<file path="src/rtl/alu_result_stage.sv">
// alu_result_stage: registered valid/ready output stage for the ALU result mux.
// Latency 1 cycle; two-entry skid (main + skid) keeps in_ready a pure state decode.
// Optional macro ALU_RESULT_FLAGS_EN enables {N,Z,C,V} flag capture; otherwise out_flags = 0.
module alu_result_stage #(
  parameter int WIDTH = 32
) (
  input  logic             clk,
  input  logic             rst,
  input  logic             flush,
  input  logic             in_valid,
  output logic             in_ready,
  input  logic [WIDTH-1:0] in_result,
  input  logic             in_carry,
  input  logic             in_ovf,
  output logic             out_valid,
  input  logic             out_ready,
  output logic [WIDTH-1:0] out_result,
  output logic [3:0]       out_flags
);

  typedef enum logic [1:0] {
    EMPTY = 2'd0,
    ONE   = 2'd1,
    TWO   = 2'd2
  } state_t;

  state_t           state;
  logic [WIDTH-1:0] main_result;
  logic [WIDTH-1:0] skid_result;

  logic accept;
  logic load_main_in;
  logic load_skid;
  logic load_main_skid;

  // Load enables for the data registers; flush suppresses every load so a
  // discarded beat never lands in storage.
  always_comb begin
    accept         = in_valid && in_ready && !flush;
    load_main_in   = accept && ((state == EMPTY) || out_ready);
    load_skid      = accept && (state == ONE) && !out_ready;
    load_main_skid = !flush && (state == TWO) && out_ready;
  end

  // Occupancy FSM; out_valid and in_ready are registered alongside the state
  // so neither has a combinational path from any input.
  always_ff @(posedge clk or posedge rst) begin
    if (rst) begin
      state     <= EMPTY;
      out_valid <= 1'b0;
      in_ready  <= 1'b1;
    end else if (flush) begin
      state     <= EMPTY;
      out_valid <= 1'b0;
      in_ready  <= 1'b1;
    end else begin
      case (state)
        EMPTY: begin
          if (in_valid) begin
            state     <= ONE;
            out_valid <= 1'b1;
            in_ready  <= 1'b1;
          end
        end
        ONE: begin
          if (in_valid && !out_ready) begin
            state     <= TWO;
            out_valid <= 1'b1;
            in_ready  <= 1'b0;
          end else if (!in_valid && out_ready) begin
            state     <= EMPTY;
            out_valid <= 1'b0;
            in_ready  <= 1'b1;
          end
        end
        TWO: begin
          if (out_ready) begin
            state     <= ONE;
            out_valid <= 1'b1;
            in_ready  <= 1'b1;
          end
        end
        default: begin
          state     <= EMPTY;
          out_valid <= 1'b0;
          in_ready  <= 1'b1;
        end
      endcase
    end
  end

  // Result storage: main drives the outputs, skid absorbs the beat that
  // arrives during the first stall cycle. Main never moves while stalled.
  always_ff @(posedge clk or posedge rst) begin
    if (rst) begin
      main_result <= '0;
      skid_result <= '0;
    end else begin
      if (load_main_in) begin
        main_result <= in_result;
      end else if (load_main_skid) begin
        main_result <= skid_result;
      end
      if (load_skid) begin
        skid_result <= in_result;
      end
    end
  end

  assign out_result = main_result;

`ifdef ALU_RESULT_FLAGS_EN
  logic [3:0] in_flags;
  logic [3:0] main_flags;
  logic [3:0] skid_flags;

  // Flags are derived from the incoming beat at capture time.
  always_comb begin
    in_flags = {in_result[WIDTH-1], (in_result == '0), in_carry, in_ovf};
  end

  // Flag storage follows exactly the same load pattern as the result.
  always_ff @(posedge clk or posedge rst) begin
    if (rst) begin
      main_flags <= 4'b0000;
      skid_flags <= 4'b0000;
    end else begin
      if (load_main_in) begin
        main_flags <= in_flags;
      end else if (load_main_skid) begin
        main_flags <= skid_flags;
      end
      if (load_skid) begin
        skid_flags <= in_flags;
      end
    end
  end

  assign out_flags = main_flags;
`else
  // Flag inputs have no consumer in this build.
  logic unused_flag_inputs;
  assign unused_flag_inputs = in_carry ^ in_ovf;
  assign out_flags          = 4'b0000;
`endif

endmodule

</file>
<file path="config.mk">
export PLATFORM = ihp-sg13g2
export DESIGN_NAME = alu_result_stage
export DESIGN_NICKNAME = d
export VERILOG_FILES = /design/src/rtl/alu_result_stage.sv
export SDC_FILE = /design/constraint.sdc
export NUM_CORES = 1
export LEC_CHECK = 0
export ABC_CLOCK_PERIOD_IN_PS = 2300
export BUFFER_PORTS_ARGS = -buffer_cell sg13g2_buf_2
export CORE_ASPECT_RATIO = 1.2
export CORE_MARGIN = 22
export CORE_UTILIZATION = 35
export CTS_CLUSTER_DIAMETER = 150
export CTS_CLUSTER_SIZE = 6
export DETAILED_ROUTE_END_ITERATION = 7
export PLACE_DENSITY = 0.68
export SYNTH_ARGS = -nofsm -noshare
export SYNTH_HDL_FRONTEND = slang
export SYNTH_SLANG_ARGS = --single-unit
</file>
<file path="constraint.sdc">
create_clock -name clk -period 2.3 [get_ports clk]
set_input_delay 0.115 -clock clk [delete_from_list [all_inputs] [get_ports clk]]
set_output_delay 0.115 -clock clk [all_outputs]
set_load 0.01 [all_outputs]
</file>
==> results of run 1 <==
registers in the layout (all words and copies together) (netlist names):
signal,flops
out_result,32
in_ready,1
state,2
out_valid,1
skid_result,32
worst max-delay path by stage:
stage	end
after floorplan	in_ready
after global placement	skid_result[12]
after detailed placement	out_result[13]
after CTS	out_result[13]
after global routing	out_result[27]
final	out_result[13]
worst max-delay path, stage by stage (launching register included):
cell	delay, ns
dfrbpq_1	0.24
inv_2	0.10
a21oi_2	0.08
nor3_2	0.31
buf_2	0.24
buf_2	0.19
mux2_1	0.19
mux2_1	0.11
layer usage:
metal	part of all wire [%]	track usage (%)	wire, µm
Metal2	54	12.2	5380
Metal3	46	7.86	4580
Metal4	0.49	0	49
Metal5	0	0	0
power by group:
group / switching (W) / internal [W] / total [W]
logic: 0.000246 / 0.000416 / 0.000662
clock network: 0.000424 / 0.00105 / 0.00148
registers: 0.000127 / 0.00213 / 0.00225
cell families after synthesis:
logic type,after synthesis,synth area share [%]
compound gates,13,2.17
buf+inv,22,6.04
flops,68,57.8
mux,96,30.3
other cells,1,0.126
simple gates,22,3.65
cell type report:
cell class                 count  share of cell area (%)
sequential                    68                    46.1
clock buffer                  17                    10.4
tie                            4                   0.402
inverter                       6                   0.704
clock inverter                12                   0.905
timing repair buffer         101                    12.7
multi-input combinational    131                    28.8
synthesized netlist by cell type, types with 2 or more instances:
cell,count
inv_2,3
nand2_2,2
buf_16,2
nor3_1,4
a21oi_1,7
buf_8,6
nor2_1,6
o21ai_1,4
inv_1,2
buf_2,4
mux2_1,94
nand2_1,3
nor2b_1,3
mux2_2,2
buf_1,4
dfrbpq_1,68
through the flow:
step                      hold slack, ns  worst slack [ns]
after floorplan                    0.241             0.789
after global placement             0.301             0.738
after detailed placement           0.306             0.705
after CTS                        0.00229             0.690
after global routing             0.00167             0.548
final                             0.0198             0.714
==> run metrics, run 1 <==
status finished, violations left; failing checks max-fanout violations; worst reg-to-reg path cell count 7; IO Pins between 70 and 80; vias in the first global route between 2k and 2.5k; crit end category register; fin cells 339; Setup TNS Final 0 ns; worst-path fanout max 8; Yosys top cell area share approximately 58%; Worst Hold Launch in_result[18]; RSZ-0062 raised after global routing false; root buffer cell buf_8; CTS Buffer Depth 2; Die H approximately 180 µm; max-fanout violation count 1; Seq cells post-synth 68; residual overflow from global routing 0; Mapped Area a little under 6000 µm²; GRT Resource Usage Total between 4 and 5%; Multi-input gate area about 2100 µm²; placed instance count a little over 300; H-tree depth 4; Initial Util 35.4%; vias per cell roughly 5.7; Synth Instances around 220; Power, Total ~0.0044 W; CTS Buf Count 17; synthesis-to-finish area growth 25.2%; Initial DRT Pass Iterations 4; TritonCTS clock tree done; R2R setup slack roughly 0.71 ns; Hold WC Path Type in2reg; top cells by area, synth dfrbpq_1, mux2_1, buf_8; filler cell count approximately 940; I/O Buffers 70; Final Util between 40% and 50%; initial antenna violation count 0; crit path launch state[1]; Slew @ Worst Pin approximately 0.39 ns; Final nets roughly 370; # DRC 0; row count 37; Final Routed Wirelength between 10,000 and 15,000 µm; f_max 631 MHz; max_cap viols 0; Avg Cell Area, Syn roughly 26 µm²; WHS Path Cells 2; commonest non-fill, non-tap cell in the layout mux2_1; area occupied by registers 3330 µm²; reg2reg end out_result[13]; post-CTS sizing 0; Setup Fix Bufs, Post-CTS 0; Setup Crit Path Kind reg2reg; ratio of cells with drive above 1 in the final layout 30.4%; clk_skew approximately 0.0073 ns; commonest cells after routing, fill and taps aside mux2_1, buf_2, dfrbpq_1; Top FF cell, synth dfrbpq_1; Max VDD drop between 4 and 5 mV; Worst-Skew Late Latency approximately 0.29 ns; CP Launch Type register; ant diodes 0; area post-placement ~6300 µm²; Synth area leader dfrbpq_1; Finish-stage setup viols 0; sequential area share after synthesis 57.8%; hold bufs inserted after CTS 0; yosys warns 1; Taps Inserted 0; largest net degree at the start of global routing 17; First DRT Iteration DRCs 64; Tmin final approximately 1.6 ns; hold worst-path end skid_result[18]; Yosys cell types 24; max-slew violation count 0; period utilization between 60% and 70%; CTS clock-pin slew for the worst setup and hold paths ~0.030 ns; antenna viol nets, final 0; worst path required time around 2.5 ns; launching point of the worst reg2reg path state[1]; clock sink count 68; post-route cell area around 7200 µm²; Fin. Hold Viols 0; die area roughly 30,000 µm²; DR vias 1,919; Leak ~620 nW; CP arrival ~1.8 ns; Die Wd about 160 µm; Pwr Density approximately 610 nW/µm²; routability cong. roughly 0.53; post-DR wirelength/cell between 20 and 30 µm; detailed placer's ending HPWL between 7000 and 8000 µm; first-pass GRT wire length ~15,000 µm; Slew headroom ~85%; Core Footprint around 16,000 µm²
Note: power is estimated with default switching activity, not from simulation.
==> inputs of run 2 (changes only) <==
--- a/config.mk
+++ b/config.mk
@@ -5,7 +5,8 @@
 export SDC_FILE = /design/constraint.sdc
 export NUM_CORES = 1
 export LEC_CHECK = 0
-export ABC_CLOCK_PERIOD_IN_PS = 2300
+export ABC_AREA = 1
+export ABC_CLOCK_PERIOD_IN_PS = 1600
 export BUFFER_PORTS_ARGS = -buffer_cell sg13g2_buf_2
 export CORE_ASPECT_RATIO = 1.2
 export CORE_MARGIN = 22
==> constraint.sdc (replaced) <==
create_clock -name clk -period 1.6 [get_ports clk]
set_input_delay 0.08 -clock clk [delete_from_list [all_inputs] [get_ports clk]]
set_output_delay 0.08 -clock clk [all_outputs]
set_load 0.01 [all_outputs]
==> run 2 against run 1 <==
Against the previous run: the flow still finishes with violations (max-fanout violations); cell area up 12%; via count up 49%; non-clock buffer count up 52; fmax up 19%; global-route usage up 0.84 points; combinational power up 22%; register-to-register slack worse by 0.45 ns; critical path depth unchanged; sequential power up 36%; routed wire length up 26%; highest routed layer unchanged.
==> run metrics, run 2 <==
status finished, violations left; failing checks max-fanout violations; row count 38; residual overflow from global routing 0; first-pass GRT wire length roughly 20,000 µm; max-fanout violation count 1; Avg Cell Area, Syn approximately 16 µm²; routability cong. about 0.51; Slew headroom roughly 90%; ratio of cells with drive above 1 in the final layout 23.1%; First DRT Iteration DRCs ~120; Tmin final between 1 and 1.5 ns; Final Util approximately 46%; hold bufs inserted after CTS 32; Slew @ Worst Pin ~0.24 ns; commonest cells after routing, fill and taps aside nand2_1, buf_2, dfrbpq_1; CTS clock-pin slew for the worst setup and hold paths approximately 0.030 ns; yosys warns 1; H-tree depth 4; Pwr Density 742 nW/µm²; Setup Crit Path Kind reg2reg; top cells by area, synth dfrbpq_1, o21ai_1, nand2_1; Power, Total between 0.006 and 0.007 W; Final Routed Wirelength 12,600 µm; fin cells 542; clk_skew ~0.0033 ns; Setup Fix Bufs, Post-CTS 0; IO Pins 77; placed instance count just under 500; Yosys top cell area share between 50% and 60%; initial antenna violation count 0; Finish-stage setup viols 0; Hold WC Path Type in2reg; Worst-Skew Late Latency roughly 0.29 ns; # DRC 0; post-CTS sizing 0; Top FF cell, synth dfrbpq_1; CP Launch Type register; Core Footprint around 17,000 µm²; worst setup margin 0.268 ns; die area between 30,000 and 40,000 µm²; filler cell count 1,042; Leak 643 nW; RSZ-0062 raised after global routing false; Initial Util a little over a third; CTS Buf Count 17; max-slew violation count 0; Setup TNS Final 0 ns; Final nets around 570; commonest non-fill, non-tap cell in the layout nand2_1; Taps Inserted 0; Max VDD drop ~17 mV; Die Wd around 170 µm; max_cap viols 0; Die H ~190 µm; f_max between 700 and 800 MHz; Yosys cell types 17; Fin. Hold Viols 0; sequential area share after synthesis between 50% and 60%; worst-path fanout max 8; vias in the first global route between 3k and 4k; root buffer cell buf_8; largest net degree at the start of global routing 17; synth cell count leaders nand2_1, dfrbpq_1, o21ai_1, nand3_1, inv_1; Initial DRT Pass Iterations 4; synthesis-to-finish area growth 30.6%; DR vias 2,862; CP arrival around 1.5 ns; post-DR wirelength/cell 23.2 µm; most frequent cell after synthesis nand2_1; Synth Instances about 390; Synth area leader dfrbpq_1; worst path required time ~1.8 ns; dpl ws 0.293 ns; GRT Resource Usage Total about 5.7%; period utilization between 80 and 90%; Mapped Area 6210 µm²; crit end category register; Seq cells post-synth 68; ant diodes 0; CTS Buffer Depth 2; TritonCTS clock tree done; antenna viol nets, final 0; I/O Buffers 70; clock sink count between 60 and 70; detailed placer's ending HPWL about 9300 µm; vias per cell 5.28
-- run 2: per-stage QoR --
| stage | area (µm²) | hold WS (ns) |
|---|---|---|
| after floorplan | 6230 | 0.173 |
| after global placement | 6770 | 0.248 |
| after detailed placement | 6770 | 0.252 |
| after CTS | 8100 | 0.0302 |
| after global routing | 8100 | 0.0505 |
| final | 8100 | 0.0445 |
-- run 2: kinds of logic (layout without fill, tap and decap cells) --
group	count (synthesis)	after routing	synth area share [%]
AND/OR/NAND/NOR	185	185	25.6
flip-flops	68	68	53.7
buffers and inverters	66	220	11.1
AO/OA/AOI/OAI	65	65	9.50
other	1	4	0.117
-- run 2: report_power, final --
| group | internal, W | switching [W] | total [W] |
|---|---|---|---|
| registers | 0.00296 | 0.000114 | 0.00307 |
| logic | 0.000374 | 0.000433 | 0.000807 |
| clock network | 0.00152 | 0.000618 | 0.00213 |
| total | 0.00485 | 0.00116 | 0.00602 |
-- run 2: area by class of cell --
type                            instances  area, µm²  area share [%]
Sequential cell                        68       3330            41.1
Clock buffer                           17        749            9.25
Multi-Input combinational cell        250       2180            26.9
Timing Repair Buffer                  153       1540            19.0
Inverter                               38        210            2.60
Tie cell                                4       29.0           0.358
Clock inverter                         12       65.3           0.806
-- run 2: layer usage --
layer | up-vias | global-route usage [%] | wire (µm)
Metal4 | 0 | 0 | 168
Metal3 | 36 | 8.57 | 5090
Metal5 | - | 0 | 0
Metal2 | 1256 | 15.0 | 7310
Metal1 | 1570 | - | -
-- run 2: path summary, 6_finish.rpt --
| path | start | endpoint | slack (ns) | cells past startpoint |
|---|---|---|---|---|
| worst max register to register | state[0] | out_result[9] | 0.27 | 7 |
| worst min register to register | out_result[16] | out_result[16] | 0.30 | 2 |
| max in group asynchronous | rst | skid_result[28] | 1.00 | 4 |
| min in group asynchronous | rst | out_result[18] | 0.17 | 2 |
| worst min-delay path | in_valid | state[1] | 0.04 | 3 |
| worst max-delay path | state[0] | out_result[9] | 0.27 | 7 |
-- run 2: worst max-delay path, stage by stage (launching register included) --
cell and delay (ns):
dfrbpq_1 0.23, nor2_1 0.18, nand2b_1 0.23, buf_4 0.16
buf_1 0.16, o21ai_1 0.13, nand2_1 0.08, nand2_1 0.05
==> inputs of run 3 (changes only) <==
--- a/config.mk
+++ b/config.mk
@@ -6,7 +6,7 @@
 export NUM_CORES = 1
 export LEC_CHECK = 0
 export ABC_AREA = 1
-export ABC_CLOCK_PERIOD_IN_PS = 1600
+export ABC_CLOCK_PERIOD_IN_PS = 1300
 export BUFFER_PORTS_ARGS = -buffer_cell sg13g2_buf_2
 export CORE_ASPECT_RATIO = 1.2
 export CORE_MARGIN = 22
==> constraint.sdc (replaced) <==
create_clock -name clk -period 1.3 [get_ports clk]
set_input_delay 0.065 -clock clk [delete_from_list [all_inputs] [get_ports clk]]
set_output_delay 0.065 -clock clk [all_outputs]
set_load 0.01 [all_outputs]
==> run 3 against run 2 <==
Against the previous run: the run still ends with max-fanout violations unresolved; count of clock-buffer cells in the layout is the same; combinational power increased by 22%; clock power up 23%; core utilization grew 0.75 points; non-clock buffer count is 9 higher; register-to-register slack got worse by 0.15 ns; hold slack improved by 0.0024 ns; critical path depth up 2; first-iteration DRC count is 19% lower; die area stayed put; flip-flop and latch count is the same; routed wire length fell by 4.3%.
==> run metrics, run 3 (synthesis results as in run 2) <==
synthesis-to-finish area growth 32.7%; post-DR wirelength/cell between 20 and 25 µm; CP Launch Type register; clock power share a little over a third; die area around 31,000 µm²; Final nets 580; First DRT Iteration DRCs 96; antenna viol nets, final 0; register share of total power approximately 51%; commonest cells after routing, fill and taps aside buf_2, nand2_1, dfrbpq_1; clock sink count 68; Initial DRT Pass Iterations 4; Setup Crit Path Kind reg2reg; Cell Int Power 0.00598 W; CTS clock-pin slew for the worst setup and hold paths about 0.030 ns; Die H about 190 µm; sw frac around a fifth; max-fanout violation count 1; reg2reg end skid_result[20]; R2R setup slack 0.11 ns; routability cong. 0.504; detailed placer's ending HPWL between 9000 and 10,000 µm; Multi-input gate area between 2000 and 2500 µm²; Logic pwr share ~13%; Die Wd around 170 µm; root buffer cell buf_8; Min Hold Slack 0.0469 ns; CP arrival ~1.4 ns; vias per cell between 5 and 6; f_max about 840 MHz; vias in the first global route approximately 3.1k; worst setup margin about 0.11 ns; ratio of cells with drive above 1 in the final layout 24.9%; Max VDD drop approximately 20 mV; Fin. Hold Viols 0; clk_skew slightly below 0.003 ns; Hold WC Path Type in2async; I/O Buffers 70; Finish-stage setup viols 0; Switch Pwr approximately 0.0014 W; crit end category register; DR vias about 2.9k; Initial Util a little over a third; max_cap viols 0; Setup TNS Final 0 ns; Worst-Skew Late Latency about 0.29 ns; Slew headroom about nine tenths; CTS Buf Count 17; initial antenna violation count 0; first-pass GRT wire length a little under 20,000 µm; Pwr Density 896 nW/µm²; row count 38; worst-path fanout max 8; TritonCTS clock tree done; period utilization 91.3%; Leak approximately 630 nW; launching point of the worst reg2reg path state[0]; IO Pins between 70 and 80; filler cell count between 1k and 1.5k; Taps Inserted 0; area occupied by registers approximately 3300 µm²; Tmin final 1.19 ns; worst path required time ~1.5 ns; # DRC 0; H-tree depth 4; fin cells around 550; Core Footprint ~17,000 µm²; Slew @ Worst Pin 0.241 ns; status finished, violations left; failing checks max-fanout violations; largest net degree at the start of global routing 17; worst reg-to-reg path cell count 9; residual overflow from global routing 0; CTS Buffer Depth 2; max-slew violation count 0; placed instance count around 500; dpl ws 0.104 ns; GRT Resource Usage Total 5.49%; ant diodes 0; commonest non-fill, non-tap cell in the layout buf_2; Final Routed Wirelength 12,000 µm
## run 3: cell types whose count changed in the layout (fill, tap and decap cells not counted)
cell | previous run | this run
buf_2 | 74 | 82
buf_8 | 1 | 4
buf_1 | 46 | 44
inv_1 | 48 | 47
inv_2 | 2 | 3
## run 3: worst max-delay path, stage by stage, from the launching register on
cell and delay (ns):
dfrbpq_1 0.24, inv_2 0.05, nor2_2 0.04, nand3_1 0.16
nor2_2 0.11, buf_2 0.11, buf_2 0.11, buf_2 0.15
nand2_2 0.06, o21ai_1 0.04
## run 3: cell type report
type                            count  share of cell area, %
Clock buffer                       17                   9.10
Sequential cell                    68                   40.4
Inverter                           38                   2.58
Tie cell                            4                  0.353
Clock inverter                     12                  0.793
Timing Repair Buffer              162                   20.3
Multi-Input combinational cell    250                   26.4
## run 3: what timing repair did
item / in CTS / in global routing
setup buffers: 0 / 4
endpoints found under the hold margin: 32 / 0
setup endpoints to repair: 0 / 3
hold buffers: 32 / 0
gates resized for setup: 0 / 0
## run 3: stage by stage
| step | instance area [µm²] | utilization [%] | power, W |
|---|---|---|---|
| 3_5_place_dp | 6870 | 39.4 | 0.00475 |
| 6_report | 8240 | 47.2 | 0.00738 |
| 5_1_grt | 8240 | 47.2 | 0.00771 |
| 2_1_floorplan | 6230 | - | 0.00436 |
| 4_1_cts | 8200 | 47.0 | 0.00746 |
| 3_3_place_gp | 6870 | 39.4 | 0.00472 |
## run 3: how the worst max path moves through the flow
stage	start	end	slack, ns	depth (start not counted)
global placement	state[0]	skid_result[28]	0.1	8
detailed placement	state[0]	skid_result[17]	0.10	8
finish	state[0]	skid_result[20]	0.11	9
floorplan	state[0]	skid_result[10]	0.40	8
CTS	state[0]	skid_result[17]	0.09	8
global route	state[0]	skid_result[25]	-0.01	9
## run 3: power by group through the flow
stage | logic [W] | registers, W | clock network [W]
final | 0.000987 | 0.00378 | 0.00261
after global routing | 0.00114 | 0.00382 | 0.00275
after CTS | 0.00101 | 0.00379 | 0.00266
after detailed placement | 0.000940 | 0.00381 | 0
after global placement | 0.000919 | 0.00380 | 0
after floorplan | 0.000537 | 0.00382 | 0
## run 3: routing by layer
layer	global-route usage, %	vias up	part of all wire (%)	wire [µm]
Metal5	0	-	0	0
Metal4	0.0857	0	0.90	108
Metal3	8.34	25	41	4970
Metal2	14.1	1238	58	6950
Metal1	-	1588	-	-
